## src/rtl/imm_extend_pipe.sv

```systemverilog
// Registered immediate extender (zero / sign / upper / sign<<2) feeding a
// 2-entry skid buffer with valid/ready handshakes on both sides.
module imm_extend_pipe #(
  parameter int IN_W  = 16,
  parameter int OUT_W = 32,
  parameter int TAG_W = 5
) (
  input  logic             Clk,
  input  logic             Reset,
  input  logic             in_valid,
  output logic             in_ready,
  input  logic [IN_W-1:0]  in_data,
  input  logic [1:0]       in_mode,
  input  logic [TAG_W-1:0] in_tag,
  output logic             out_valid,
  input  logic             out_ready,
  output logic [OUT_W-1:0] out_data,
  output logic [TAG_W-1:0] out_tag
);

  localparam int E = OUT_W - IN_W;

  localparam logic [1:0] ST_EMPTY = 2'd0;
  localparam logic [1:0] ST_ONE   = 2'd1;
  localparam logic [1:0] ST_FULL  = 2'd2;

  logic [1:0]       state_q, state_d;
  logic [OUT_W-1:0] main_data_q, main_data_d;
  logic [TAG_W-1:0] main_tag_q, main_tag_d;
  logic [OUT_W-1:0] skid_data_q, skid_data_d;
  logic [TAG_W-1:0] skid_tag_q, skid_tag_d;

  logic [OUT_W-1:0] zext, sext, ext;
  logic             accept, fire;

  assign zext = {{E{1'b0}}, in_data};
  assign sext = {{E{in_data[IN_W-1]}}, in_data};

  // Shifting the full-width sign extension drops its top two copies of the
  // sign bit, which yields the (E-2)-copy branch form even when E == 2.
  always_comb begin
    ext = zext;
    case (in_mode)
      2'b00:   ext = zext;
      2'b01:   ext = sext;
      2'b10:   ext = zext << E;
      default: ext = sext << 2;
    endcase
  end

  assign in_ready  = (state_q != ST_FULL);
  assign out_valid = (state_q != ST_EMPTY);
  assign out_data  = main_data_q;
  assign out_tag   = main_tag_q;

  assign accept = in_valid & in_ready;
  assign fire   = out_valid & out_ready;

  always_comb begin
    state_d     = state_q;
    main_data_d = main_data_q;
    main_tag_d  = main_tag_q;
    skid_data_d = skid_data_q;
    skid_tag_d  = skid_tag_q;
    case (state_q)
      ST_EMPTY: begin
        if (accept) begin
          main_data_d = ext;
          main_tag_d  = in_tag;
          state_d     = ST_ONE;
        end
      end
      ST_ONE: begin
        if (accept && fire) begin
          main_data_d = ext;
          main_tag_d  = in_tag;
        end else if (accept) begin
          skid_data_d = ext;
          skid_tag_d  = in_tag;
          state_d     = ST_FULL;
        end else if (fire) begin
          state_d = ST_EMPTY;
        end
      end
      ST_FULL: begin
        if (fire) begin
          main_data_d = skid_data_q;
          main_tag_d  = skid_tag_q;
          state_d     = ST_ONE;
        end
      end
      default: state_d = ST_EMPTY;
    endcase
  end

  always_ff @(posedge Clk or posedge Reset) begin
    if (Reset) begin
      state_q     <= ST_EMPTY;
      main_data_q <= '0;
      main_tag_q  <= '0;
      skid_data_q <= '0;
      skid_tag_q  <= '0;
    end else begin
      state_q     <= state_d;
      main_data_q <= main_data_d;
      main_tag_q  <= main_tag_d;
      skid_data_q <= skid_data_d;
      skid_tag_q  <= skid_tag_d;
    end
  end

endmodule
```

## config.mk

```make
export PLATFORM = ihp-sg13g2
export DESIGN_NAME = imm_extend_pipe
export DESIGN_NICKNAME = d
export VERILOG_FILES = /design/src/rtl/imm_extend_pipe.sv
export SDC_FILE = /design/constraint.sdc
export NUM_CORES = 1
export LEC_CHECK = 0
export BUFFER_PORTS_ARGS = -buffer_cell sg13g2_buf_1
export CAP_MARGIN = 15
export CORE_ASPECT_RATIO = 1.75
export CORE_MARGIN = 20
export CORE_UTILIZATION = 61
export CTS_BUF_LIST = sg13g2_buf_8 sg13g2_buf_16
export CTS_CLUSTER_SIZE = 4
export DETAILED_ROUTE_END_ITERATION = 6
export PLACE_DENSITY = 0.88
export SLEW_MARGIN = 40
export SYNTH_ARGS = -nofsm -noshare
export SYNTH_HDL_FRONTEND = slang
export SYNTH_SLANG_ARGS = --single-unit
```

## constraint.sdc

```tcl
create_clock -name Clk -period 4.71 [get_ports Clk]
set_input_delay 0.7065 -clock Clk [delete_from_list [all_inputs] [get_ports Clk]]
set_output_delay 0.7065 -clock Clk [all_outputs]
set_load 0.02 [all_outputs]
```

## Yosys cells after proc, flatten, opt, wreduce, memory -nomap -nowiden

Index checks and enable logic that the tools add are counted.

| word-level totals | value |
|---|---|
| output and inout port bits | 39 |
| logic and storage cells | 41 |
| register bits after elaboration | 76 |

| cells by class | value |
|---|---|
| reduce and logical (&&, ||, !) cells | 8 |
| equal/unequal tests | 10 |
| muxes and demuxes | 15 |
| bitwise logic cells | 3 |

Operators with widths:

| kind | number |
|---|---|
| case mux 32 bit (3 select lines) | 2 |
| 2-to-1 mux 32 bit | 3 |
| 2-to-1 mux 5 bit | 3 |
| case mux 5 bit (3 select lines) | 1 |
| 2-to-1 mux 2 bit | 5 |
| != test 2 bit (second input constant) | 5 |
| AND reduction 4 bit | 2 |
| case mux 2 bit (3 select lines) | 1 |
| equality test 2 x 1 -> 1 bit (second input constant) | 2 |
| equality test 2 bit (second input constant) | 2 |
| zero test 2 bit | 2 |
| != test 3 bit (second input constant) | 1 |
| AND reduction 3 bit | 1 |
| nonzero test 3 bit | 1 |
| bitwise AND 1 bit | 2 |
| nonzero test 2 bit | 1 |
| logical AND 1 bit | 1 |
| inverter 1 bit | 1 |

## Longest topological paths before layout

Gate-level depths: netlist of the first run.

| depth | value |
|---|---|
| word-level depth | 6 |
| depth in mapped cells | 8 |

## Least setup slack after synthesis of the first run

Ideal clock, no wire load.

| timing path | value |
|---|---|
| path type | input to register |
| start | input in_data[15] |
| end | register main_data_q[17] (netlist: out_data[17]) |
| stages on the path | 6 |
| slack | 3.308 ns |
| arrival time | 1.279 ns |
| library setup time | 0.123 ns |
| path through | buf_4 > and2_1 > nor2_2 > buf_2 > a22oi_1 > mux2_2 |

| on the way | value |
|---|---|
| longest elaborated chain between the ends | 3 |

RTL lines:

| what | RTL line | source |
|---|---|---|
| start: declaration | 12 | `input logic [IN_W-1:0] in_data,` |
| case mux 32 bit (3 select lines) * | 43 | `case (in_mode)` |
| 2-to-1 mux 32 bit (on tied branches) | 74, 67 |  |
| case mux 32 bit (3 select lines) * | 65 | `case (state_q)` |
| end signal: assignment | 105 | `main_data_q <= main_data_d;` |
| end: declaration | 28 | `logic [OUT_W-1:0] main_data_q, main_data_d;` |

Every way passes the cells marked *; elsewhere a longest branch is shown, timed or not. The select of a mux whose other input is x is not followed.
A chain may end at the register's enable or synchronous reset.

## Final worst setup path of the first run

| timing path | value |
|---|---|
| start | input in_mode[0] |
| end | register main_data_q[28] (netlist: out_data[28]) |

| on the way | value |
|---|---|
| longest elaborated chain between the ends | 4 |

RTL lines:

| what | RTL line | source |
|---|---|---|
| start: declaration | 13 | `input logic [1:0] in_mode,` |
| equality test 2 bit, or another cell as far along | 43 |  |
| case mux 32 bit (3 select lines) * | 43 |  |
| 2-to-1 mux 32 bit (on tied branches) | 74, 67 |  |
| case mux 32 bit (3 select lines) * | 65 |  |

Marked as above.

==> results of run 1 <==
-- power groups by stage --
stage / combinational, uW / clock [uW] / sequential (uW)
floorplan: 244 / 0 / 1310
global placement: 392 / 0 / 1250
detailed placement: 406 / 0 / 1260
CTS: 414 / 720 / 1250
global route: 449 / 744 / 1270
finish: 407 / 713 / 1250
-- cell type report --
cell class,instances,area (um2),share of cell area (%)
Sequential cell,76,3720,47.6
Multi-Input combinational cell,210,2450,31.4
Clock inverter,4,21.8,0.278
Inverter,17,94.3,1.21
Timing Repair Buffer,108,784,10.0
Clock buffer,17,749,9.57
-- critical path: cells and delay by family --
kind            cells  cell delay, ns
simple gates        2            0.30
buf+inv             5            0.78
compound gates      1            0.09
mux                 1            0.11
-- flip-flops by register name, indices dropped and copies added (netlist names) --
name,flops
out_tag,5
skid_tag_q,5
state_q,2
out_data,32
skid_data_q,32
-- kinds of logic after synthesis --
kind of cell	after synthesis	share of synthesized area (%)
compound gates	95	14.9
flops	76	55.3
simple gates	64	7.68
mux	51	13.9
buf+inv	45	8.30
-- worst max path at each step --
stage                     from      endpoint  slack (ns)  depth (start not counted)
floorplan                Reset   out_data[0]        2.47                          1
global placement     out_ready   out_data[9]        2.71                          7
detailed placement  in_mode[0]  out_data[28]        2.62                          9
CTS                 in_mode[0]  out_data[28]        2.92                          9
global route        in_mode[0]  out_data[27]        2.81                          9
finish              in_mode[0]  out_data[28]        2.89                          9
-- placed cells by master, fill, tap and decap left out --
cell,count
a21o_1,1
a21o_2,1
a21oi_1,29
a221oi_1,14
a22oi_1,30
and2_1,2
buf_1,108
buf_16,16
buf_8,1
dfrbpq_1,76
inv_1,20
inv_2,1
mux2_1,45
mux2_2,6
nand2_1,32
nand2_2,1
nand2b_1,2
nand2b_2,1
nand3_1,2
nand3b_1,1
nor2_1,15
nor2_2,2
nor2b_1,3
nor2b_2,1
o21ai_1,20
or2_2,2
-- routing by layer --
metal	part of all wire, %	global-route usage (%)	up-vias
Metal1	-	-	1450
Metal4	6.4	0	2
Metal5	0.079	0	-
Metal3	37	10.8	128
Metal2	57	26.2	1326
-- per-stage QoR --
stage	cells	total power, uW	worst slack [ns]
after floorplan	331	1550	2.47
final	432	2370	2.89
after global routing	432	2460	2.81
after detailed placement	411	1660	2.62
after CTS	432	2390	2.92
after global placement	411	1640	2.71
==> flow_metrics.env, run 1 <==
export IMPL_status="finished, violations left"
export IMPL_violations="fanout limit"
export IMPL_crit_top_cell="buf_1"
export IMPL_fp_dieW_um=119
export IMPL_finalCriticalPeriod_ns=1.82
export IMPL_synth_most_common_cell="dfrbpq_1"
export IMPL_syn_avg_cell_area_um2=20.4
export IMPL_dr_total_vias=2906
export IMPL_grt_pass1_wl_um=19900
export IMPL_cp_end_kind="flop"
export IMPL_synth_commonest_cells="dfrbpq_1, mux2_1, nand2_1"
export IMPL_metal2Wirelength_um=7200
export IMPL_track_usage_pct=8.72
export IMPL_final_hold_viol_count=0
export IMPL_wl_metal4_um=811
export IMPL_grt_ovfl_total=0
export IMPL_hold_end="skid_data_q[16]"
export IMPL_wl_metal3_um=4630
export IMPL_antenna_found_initial=0
export IMPL_netlist_area_mm2=0.00674
export IMPL_fin_nets=457
export IMPL_syn2layout_area_growth_pct=16.2
export IMPL_p_leak_uw=0.251
export IMPL_critPathRequiredTime_ns=4.89
export IMPL_dieArea_mm2=0.0214
export IMPL_cp_data_arrival_time_ns=2.00
export IMPL_relSlewSlack_pct=90.3
export IMPL_rsz0062_at_grt="no"
export IMPL_cp_slowest_cell="nor2b_1"
export IMPL_design_area_mm2=0.00783
export IMPL_drv_cap=0
export IMPL_cts_hold_buf=0
export IMPL_slew_viol_final=0
export IMPL_diodes=0
export IMPL_tap_cells=0
export IMPL_post_route_util_pct=72.6
export IMPL_clk_path_buf_depth=2
export IMPL_synthCells=331
export IMPL_cellPowerDensity_mw_per_mm2=303
export IMPL_synth_seq_area_share_pct=55.3
export IMPL_clkSinkCount=76
export IMPL_io_pins=66
export IMPL_hold_path_startpoint="skid_data_q[16]"
export IMPL_p_seq_share_pct=52.8
export IMPL_wl_um=12700
export IMPL_final_antenna_net_count=0
export IMPL_worstPathCellList="buf_1, buf_1, buf_1, nor2b_1, buf_1, buf_1, nand2_1, a22oi_1, mux2_1"
export IMPL_p_clk_share_pct=30.1
export IMPL_clock_root_buffer="buf_8"
export IMPL_p_sw_share_pct=21.3
export IMPL_avgRoutedWirePerCell_um=29.3
export IMPL_dpl_cell_area_mm2=0.00706
export IMPL_max_stage_delay_ns=0.21
export IMPL_gp_congestion=0.557
export IMPL_netlist_top_cells_area="dfrbpq_1, mux2_1, a22oi_1"
export IMPL_clock_fmax_ghz=0.548
export IMPL_drive_gt1_share_pct=7.41
export IMPL_ir_drop_mv=2.37
export IMPL_die_h_um=179
export IMPL_cts_setup_buffers=0
export IMPL_clk_latency_ns=0.29
export IMPL_crit_fanout=8
export IMPL_worstHoldPathType="flop to flop"
export IMPL_grt_start_max_net_pins=17
export IMPL_yosysUniqueCellTypes=28
export IMPL_setup_viol=0
export IMPL_clkTransAtPathRegs_ns=0.03
export IMPL_timing_rr_end="out_data[29]"
export IMPL_nFillCells=440
export IMPL_synthFlopType="dfrbpq_1"
export IMPL_r2r_start="state_q[1]"
export IMPL_drv_fanout=1
export IMPL_synth_top_area_share_pct=55.3
export IMPL_path_class="input pin to flop"
export IMPL_fin_crit_sh_pct=38.7
export IMPL_yosysTopAreaCell="dfrbpq_1"
export IMPL_grt_pass1_vias=2915
export IMPL_hpwl_um=9940
export IMPL_yosys_warnings=1
export IMPL_first_pass_iters=4
export IMPL_syn_nets=358
export IMPL_switching_power_uw=505
export IMPL_holdWs_ns=0.287
export IMPL_reg2reg_slack_ns=3.18
export IMPL_p_int_uw=1870
export IMPL_avgViaCountPerCell=6.73
export IMPL_reg2regPathDepth=6
export IMPL_fin_tns_setup_ns=0
export IMPL_worstMarginPinSlew_ns=0.243
export IMPL_core_area_mm2=0.0108
export IMPL_cts_max_level=4
export IMPL_min_path_cells=2
export IMPL_startpoint_type="input pin"
export IMPL_cts_resized=0
export IMPL_io_buffers=65
export IMPL_drt_iter0_drc=382
export IMPL_tritoncts="built"
export IMPL_ys_ff_latch=76
export IMPL_finClkSkew_ns=0.00484
export IMPL_route_detailed_drc=0
export IMPL_tritoncts_num_buffers=17
export IMPL_start_util_pct=62.5
export IMPL_row_count=36
export IMPL_power_frac_comb_pct=17.2
Note: power is estimated with default switching activity, not from simulation.
==> inputs of run 2 (changes only) <==
Settings changed: CORE_UTILIZATION 61 to 51, PLACE_DENSITY 0.88 to 0.78.
Clock period 4.71 ns to 1.5 ns, I/O delays scaled along.
==> run 2 against run 1 <==
The run still ends with fanout limit unresolved. Critical path depth down 5. Via count down 0.76%. Combinational power rose to 3.1 times the previous value. Sequential power rose to 3.1 times the previous value. Wire length about the same. Cell count up 2.8%. Non-clock buffer count up 12. Worst hold slack worse by 0.16 ns. Largest cell class unchanged.
==> flow_metrics.env, run 2 (synthesized netlist as in run 1, its figures left out) <==
export IMPL_status="finished, violations left"
export IMPL_violations="fanout limit"
export IMPL_clk_path_buf_depth=2
export IMPL_clock_fmax_ghz=0.747
export IMPL_cts_resized=0
export IMPL_relSlewSlack_pct=89.8
export IMPL_layout_commonest_cell="buf_1"
export IMPL_path_buf_inv=3
export IMPL_metal2Wirelength_um=7130
export IMPL_final_antenna_net_count=0
export IMPL_dieArea_mm2=0.0244
export IMPL_tritoncts="built"
export IMPL_setup_viol=0
export IMPL_cp_end_kind="primary output"
export IMPL_track_usage_pct=7.53
export IMPL_hpwl_um=9950
export IMPL_fp_dieW_um=127
export IMPL_finalCriticalPeriod_ns=1.34
export IMPL_ir_drop_mv=8.51
export IMPL_max_stage_delay_ns=0.24
export IMPL_critPathTopFamily="buffers and inverters"
export IMPL_route_detailed_drc=0
export IMPL_worstMarginPinSlew_ns=0.255
export IMPL_layout_common_cells="buf_1, dfrbpq_1, mux2_1, nand2_1, a22oi_1"
export IMPL_slew_viol_final=0
export IMPL_crit_fanout=8
export IMPL_crit_top_cell="buf_1"
export IMPL_drt_iter0_drc=165
export IMPL_tap_cells=0
export IMPL_cp_slowest_cell="dfrbpq_1"
export IMPL_avgViaCountPerCell=6.50
export IMPL_clkSinkCount=76
export IMPL_io_buffers=65
export IMPL_startpoint_type="flop"
export IMPL_drv_fanout=1
export IMPL_clkTransAtPathRegs_ns=0.03
export IMPL_grt_ovfl_total=0
export IMPL_worstPathCellList="nor2b_2, inv_2, buf_1, buf_1"
export IMPL_fin_nets=469
export IMPL_start_util_pct=52.9
export IMPL_worstHoldPathType="input pin to flop"
export IMPL_finClkSkew_ns=0.00997
export IMPL_path_class="flop to primary output"
export IMPL_wl_metal4_um=595
export IMPL_critPathRequiredTime_ns=1.27
export IMPL_diodes=0
export IMPL_dr_total_vias=2884
export IMPL_dpl_cell_area_mm2=0.00718
export IMPL_clk_latency_ns=0.30
export IMPL_grt_pass1_vias=2993
export IMPL_antenna_found_initial=0
export IMPL_design_area_mm2=0.00796
export IMPL_grt_start_max_net_pins=17
export IMPL_drive_gt1_share_pct=9.46
export IMPL_clock_root_buffer="buf_8"
export IMPL_fin_tns_setup_ns=0
export IMPL_tritoncts_num_buffers=17
export IMPL_p_leak_uw=0.351
export IMPL_cp_data_arrival_time_ns=1.11
export IMPL_row_count=39
export IMPL_grt_pass1_wl_um=19900
export IMPL_avgRoutedWirePerCell_um=28.5
export IMPL_cts_max_level=4
export IMPL_final_hold_viol_count=0
export IMPL_wl_metal3_um=4920
export IMPL_core_area_mm2=0.0127
export IMPL_p_total_uw=7450
export IMPL_die_h_um=192
export IMPL_cellPowerDensity_mw_per_mm2=936
export IMPL_first_pass_iters=4
export IMPL_rsz0062_at_grt="no"
export IMPL_fin_crit_sh_pct=89.2
export IMPL_drv_cap=0
export IMPL_wl_um=12600
export IMPL_io_pins=66
export IMPL_gp_congestion=0.510
export IMPL_syn2layout_area_growth_pct=18.1
export IMPL_nFillCells=642
[run 2: cell types whose count changed in the layout (fill, tap and decap cells not counted)]
cell | before | now
buf_8 | 1 | 2
buf_1 | 108 | 111
inv_2 | 1 | 2
inv_1 | 20 | 19
buf_4 | 0 | 2
buf_2 | 0 | 6
[run 2: worst register-to-register path: stages, from the launching register on]
cell and delay (ns):
dfrbpq_1 0.24, nor2b_2 0.16, buf_1 0.13, buf_1 0.17, buf_1 0.21, a22oi_1 0.13
mux2_1 0.13
[run 2: cell type report]
class,count,area [um2],area share (%)
Sequential cell,76,3720,46.8
Multi-Input combinational cell,210,2450,30.8
Timing Repair Buffer,120,913,11.5
Clock buffer,17,749,9.42
Inverter,17,96.2,1.21
Clock inverter,4,21.8,0.274
[run 2: routing by layer]
metal   up-vias  global-route usage [%]  part of all wire (%)
Metal1     1472                       -                     -
Metal2     1318                    20.7                    56
Metal3       94                    10.2                    39
Metal4        0                   0.561                   4.7
Metal5        -                       0                     0
[run 2: worst paths after layout]
check                           slack [ns]         endpoint           start  cells past startpoint
min in group asynchronous             0.22  skid_data_q[18]           Reset                      2
worst max-delay path                  0.16         in_ready      state_q[1]                      4
worst min-delay path                  0.13    skid_tag_q[0]       in_tag[0]                      2
worst max register to register        0.20     out_data[23]      state_q[1]                      6
max in group asynchronous             0.86     out_data[26]           Reset                      4
worst min register to register        0.29   skid_data_q[3]  skid_data_q[3]                      2
[run 2: metrics by stage]
step | cells | hold WS (ns) | util (%) | worst slack (ns)
4_1_cts | 443 | 0.112 | 62.4 | 0.0677
3_5_place_dp | 422 | 0.280 | 56.4 | 0.234
3_3_place_gp | 422 | 0.273 | 56.4 | 0.270
5_1_grt | 444 | 0.111 | 62.5 | 0.0650
2_1_floorplan | 331 | 0.263 | - | 0.406
6_report | 444 | 0.127 | 62.5 | 0.162
[run 2: where the power goes]
| part | total, uW | switching [uW] | internal, uW |
|---|---|---|---|
| clock network | 2250 | 646 | 1600 |
| logic | 1280 | 709 | 570 |
| registers | 3920 | 211 | 3710 |
| total | 7450 | 1570 | 5880 |
[run 2: what timing repair did]
action | in CTS | in global routing
endpoints found under the hold margin | 0 | 0
hold buffers | 0 | 0
setup buffers | 0 | 1
endpoints found under the setup margin | 0 | 1
==> inputs of run 3 (changes only) <==
Settings changed: RECOVER_POWER set to 100.
==> run 3 against run 2 <==
The run still ends with fanout limit unresolved. Cell count is the same. Register-to-register slack lost 0.05 ns. Wire length decreased by 0.21%. Via count barely moved. Global-route usage did not move. Combinational power about the same. Count of clock-buffer cells in the layout did not move. Worst hold slack improved by 0.00090 ns. Non-clock buffer count unchanged. Critical path type is now flop to flop. Largest power group unchanged.
==> flow_metrics.env, run 3 (synthesized netlist as in run 1, its figures left out) <==
export IMPL_grt_ovfl_total=0
export IMPL_ir_drop_mv=8.52
export IMPL_die_h_um=192
export IMPL_hold_path_startpoint="in_tag[0]"
export IMPL_cts_hold_buf=0
export IMPL_drt_iter0_drc=163
export IMPL_track_usage_pct=7.53
export IMPL_cts_max_level=4
export IMPL_cp_data_arrival_time_ns=1.53
export IMPL_post_route_util_pct=62.2
export IMPL_place_ws_ns=0.234
export IMPL_diodes=0
export IMPL_violations="fanout limit"
export IMPL_grt_pass1_wl_um=19900
export IMPL_hold_end="skid_tag_q[0]"
export IMPL_worstHoldPathType="input pin to flop"
export IMPL_grt_start_max_net_pins=17
export IMPL_tritoncts_num_buffers=17
export IMPL_tritoncts="built"
export IMPL_grt_util_metal2_pct=20.7
export IMPL_cts_resized=0
export IMPL_busiest_layer="Metal2"
export IMPL_relSlewSlack_pct=82.4
export IMPL_first_pass_iters=4
export IMPL_clk_path_buf_depth=2
export IMPL_min_path_cells=2
export IMPL_grtUsagemetal3_pct=10.2
export IMPL_avgRoutedWirePerCell_um=28.4
export IMPL_start_util_pct=52.9
export IMPL_metal2Wirelength_um=6980
export IMPL_core_area_mm2=0.0127
export IMPL_finalCriticalPeriod_ns=1.35
export IMPL_finClkSkew_ns=0.00979
export IMPL_rsz0062_at_grt="no"
export IMPL_path_buf_inv=2
export IMPL_cp_num_cells=6
export IMPL_clock_root_buffer="buf_8"
export IMPL_clock_fmax_ghz=0.741
export IMPL_critPathRequiredTime_ns=1.68
export IMPL_p_leak_uw=0.352
export IMPL_drv_cap=0
export IMPL_fin_crit_sh_pct=90.0
export IMPL_setup_viol=0
export IMPL_cp_end_kind="flop"
export IMPL_drive_gt1_share_pct=7.21
export IMPL_wl_metal4_um=721
export IMPL_io_pins=66
export IMPL_cp_slowest_cell="nand2_1"
export IMPL_row_count=39
export IMPL_syn2layout_area_growth_pct=17.7
export IMPL_clk_latency_ns=0.30
export IMPL_p_total_uw=7440
export IMPL_holdWs_ns=0.127
export IMPL_tap_cells=0
export IMPL_wl_um=12600
export IMPL_max_stage_delay_ns=0.25
export IMPL_reg2regPathDepth=6
export IMPL_reg2reg_slack_ns=0.15
export IMPL_io_buffers=65
export IMPL_dieArea_mm2=0.0244
export IMPL_route_detailed_drc=0
export IMPL_dr_total_vias=2882
export IMPL_layout_commonest_cell="buf_1"
export IMPL_clkTransAtPathRegs_ns=0.03
export IMPL_drv_fanout=1
export IMPL_antenna_found_initial=0
export IMPL_critPathTopFamily="simple AND/OR/NAND/NOR gates"
export IMPL_final_antenna_net_count=0
export IMPL_slew_viol_final=0
export IMPL_clkSinkCount=76
export IMPL_use_metal4_pct=0.561
export IMPL_path_class="flop to flop"
export IMPL_worstPathCellList="nand2b_1, a21o_2, nand2_1, buf_8, buf_1, mux2_1"
export IMPL_crit_fanout=8
export IMPL_fin_nets=469
export IMPL_avgViaCountPerCell=6.49
export IMPL_grt_pass1_vias=2993
export IMPL_fp_dieW_um=127
export IMPL_r2r_start="state_q[1]"
export IMPL_gp_congestion=0.510
export IMPL_layout_common_cells="buf_1, dfrbpq_1, mux2_1, nand2_1, a22oi_1"
export IMPL_status="finished, violations left"
export IMPL_worstMarginPinSlew_ns=0.441
export IMPL_startpoint_type="flop"
export IMPL_final_setup_worst_slack_ns=0.150
export IMPL_cts_setup_buffers=0
export IMPL_fin_tns_setup_ns=0
export IMPL_final_hold_viol_count=0
export IMPL_cellPowerDensity_mw_per_mm2=939
export IMPL_wl_metal3_um=4920
export IMPL_timing_rr_end="out_tag[0]"
export IMPL_hpwl_um=9950
[run 3: worst max path at each step]
| stage | from | to | slack, ns |
|---|---|---|---|
| finish | state_q[1] | out_tag[0] | 0.15 |
| global route | state_q[1] | out_tag[0] | 0.04 |
| CTS | state_q[1] | in_ready | 0.07 |
| detailed placement | out_ready | out_data[9] | 0.23 |
| global placement | out_ready | out_data[15] | 0.27 |
| floorplan | Reset | out_data[0] | 0.41 |
[run 3: worst reg2reg max path, stage by stage (launching register included)]
cell and delay (ns):
dfrbpq_1 0.23, nand2b_1 0.15, a21o_2 0.14, nand2_1 0.25
buf_8 0.17, buf_1 0.14, mux2_1 0.16
[run 3: stage by stage]
stage               instances  cell area [um2]
CTS                       443             7950
floorplan                 331             6740
finish                    444             7930
detailed placement        422             7180
global route              444             7930
global placement          422             7180
[run 3: cell type report]
class | instances | area (um2)
clock buffer | 17 | 749
clock inverter | 4 | 21.8
fill | 644 | 4810
inverter | 17 | 94.3
multi-input combinational | 210 | 2440
sequential | 76 | 3720
timing repair buffer | 120 | 898
[run 3: power breakdown]
group / switching [uW] / internal (uW)
logic: 706 / 565
registers: 211 / 3710
clock network: 646 / 1600
[run 3: routing by layer]
metal	vias up	part of all wire (%)
Metal4	0	5.7
Metal1	1472	-
Metal5	-	0
Metal2	1311	55
Metal3	99	39
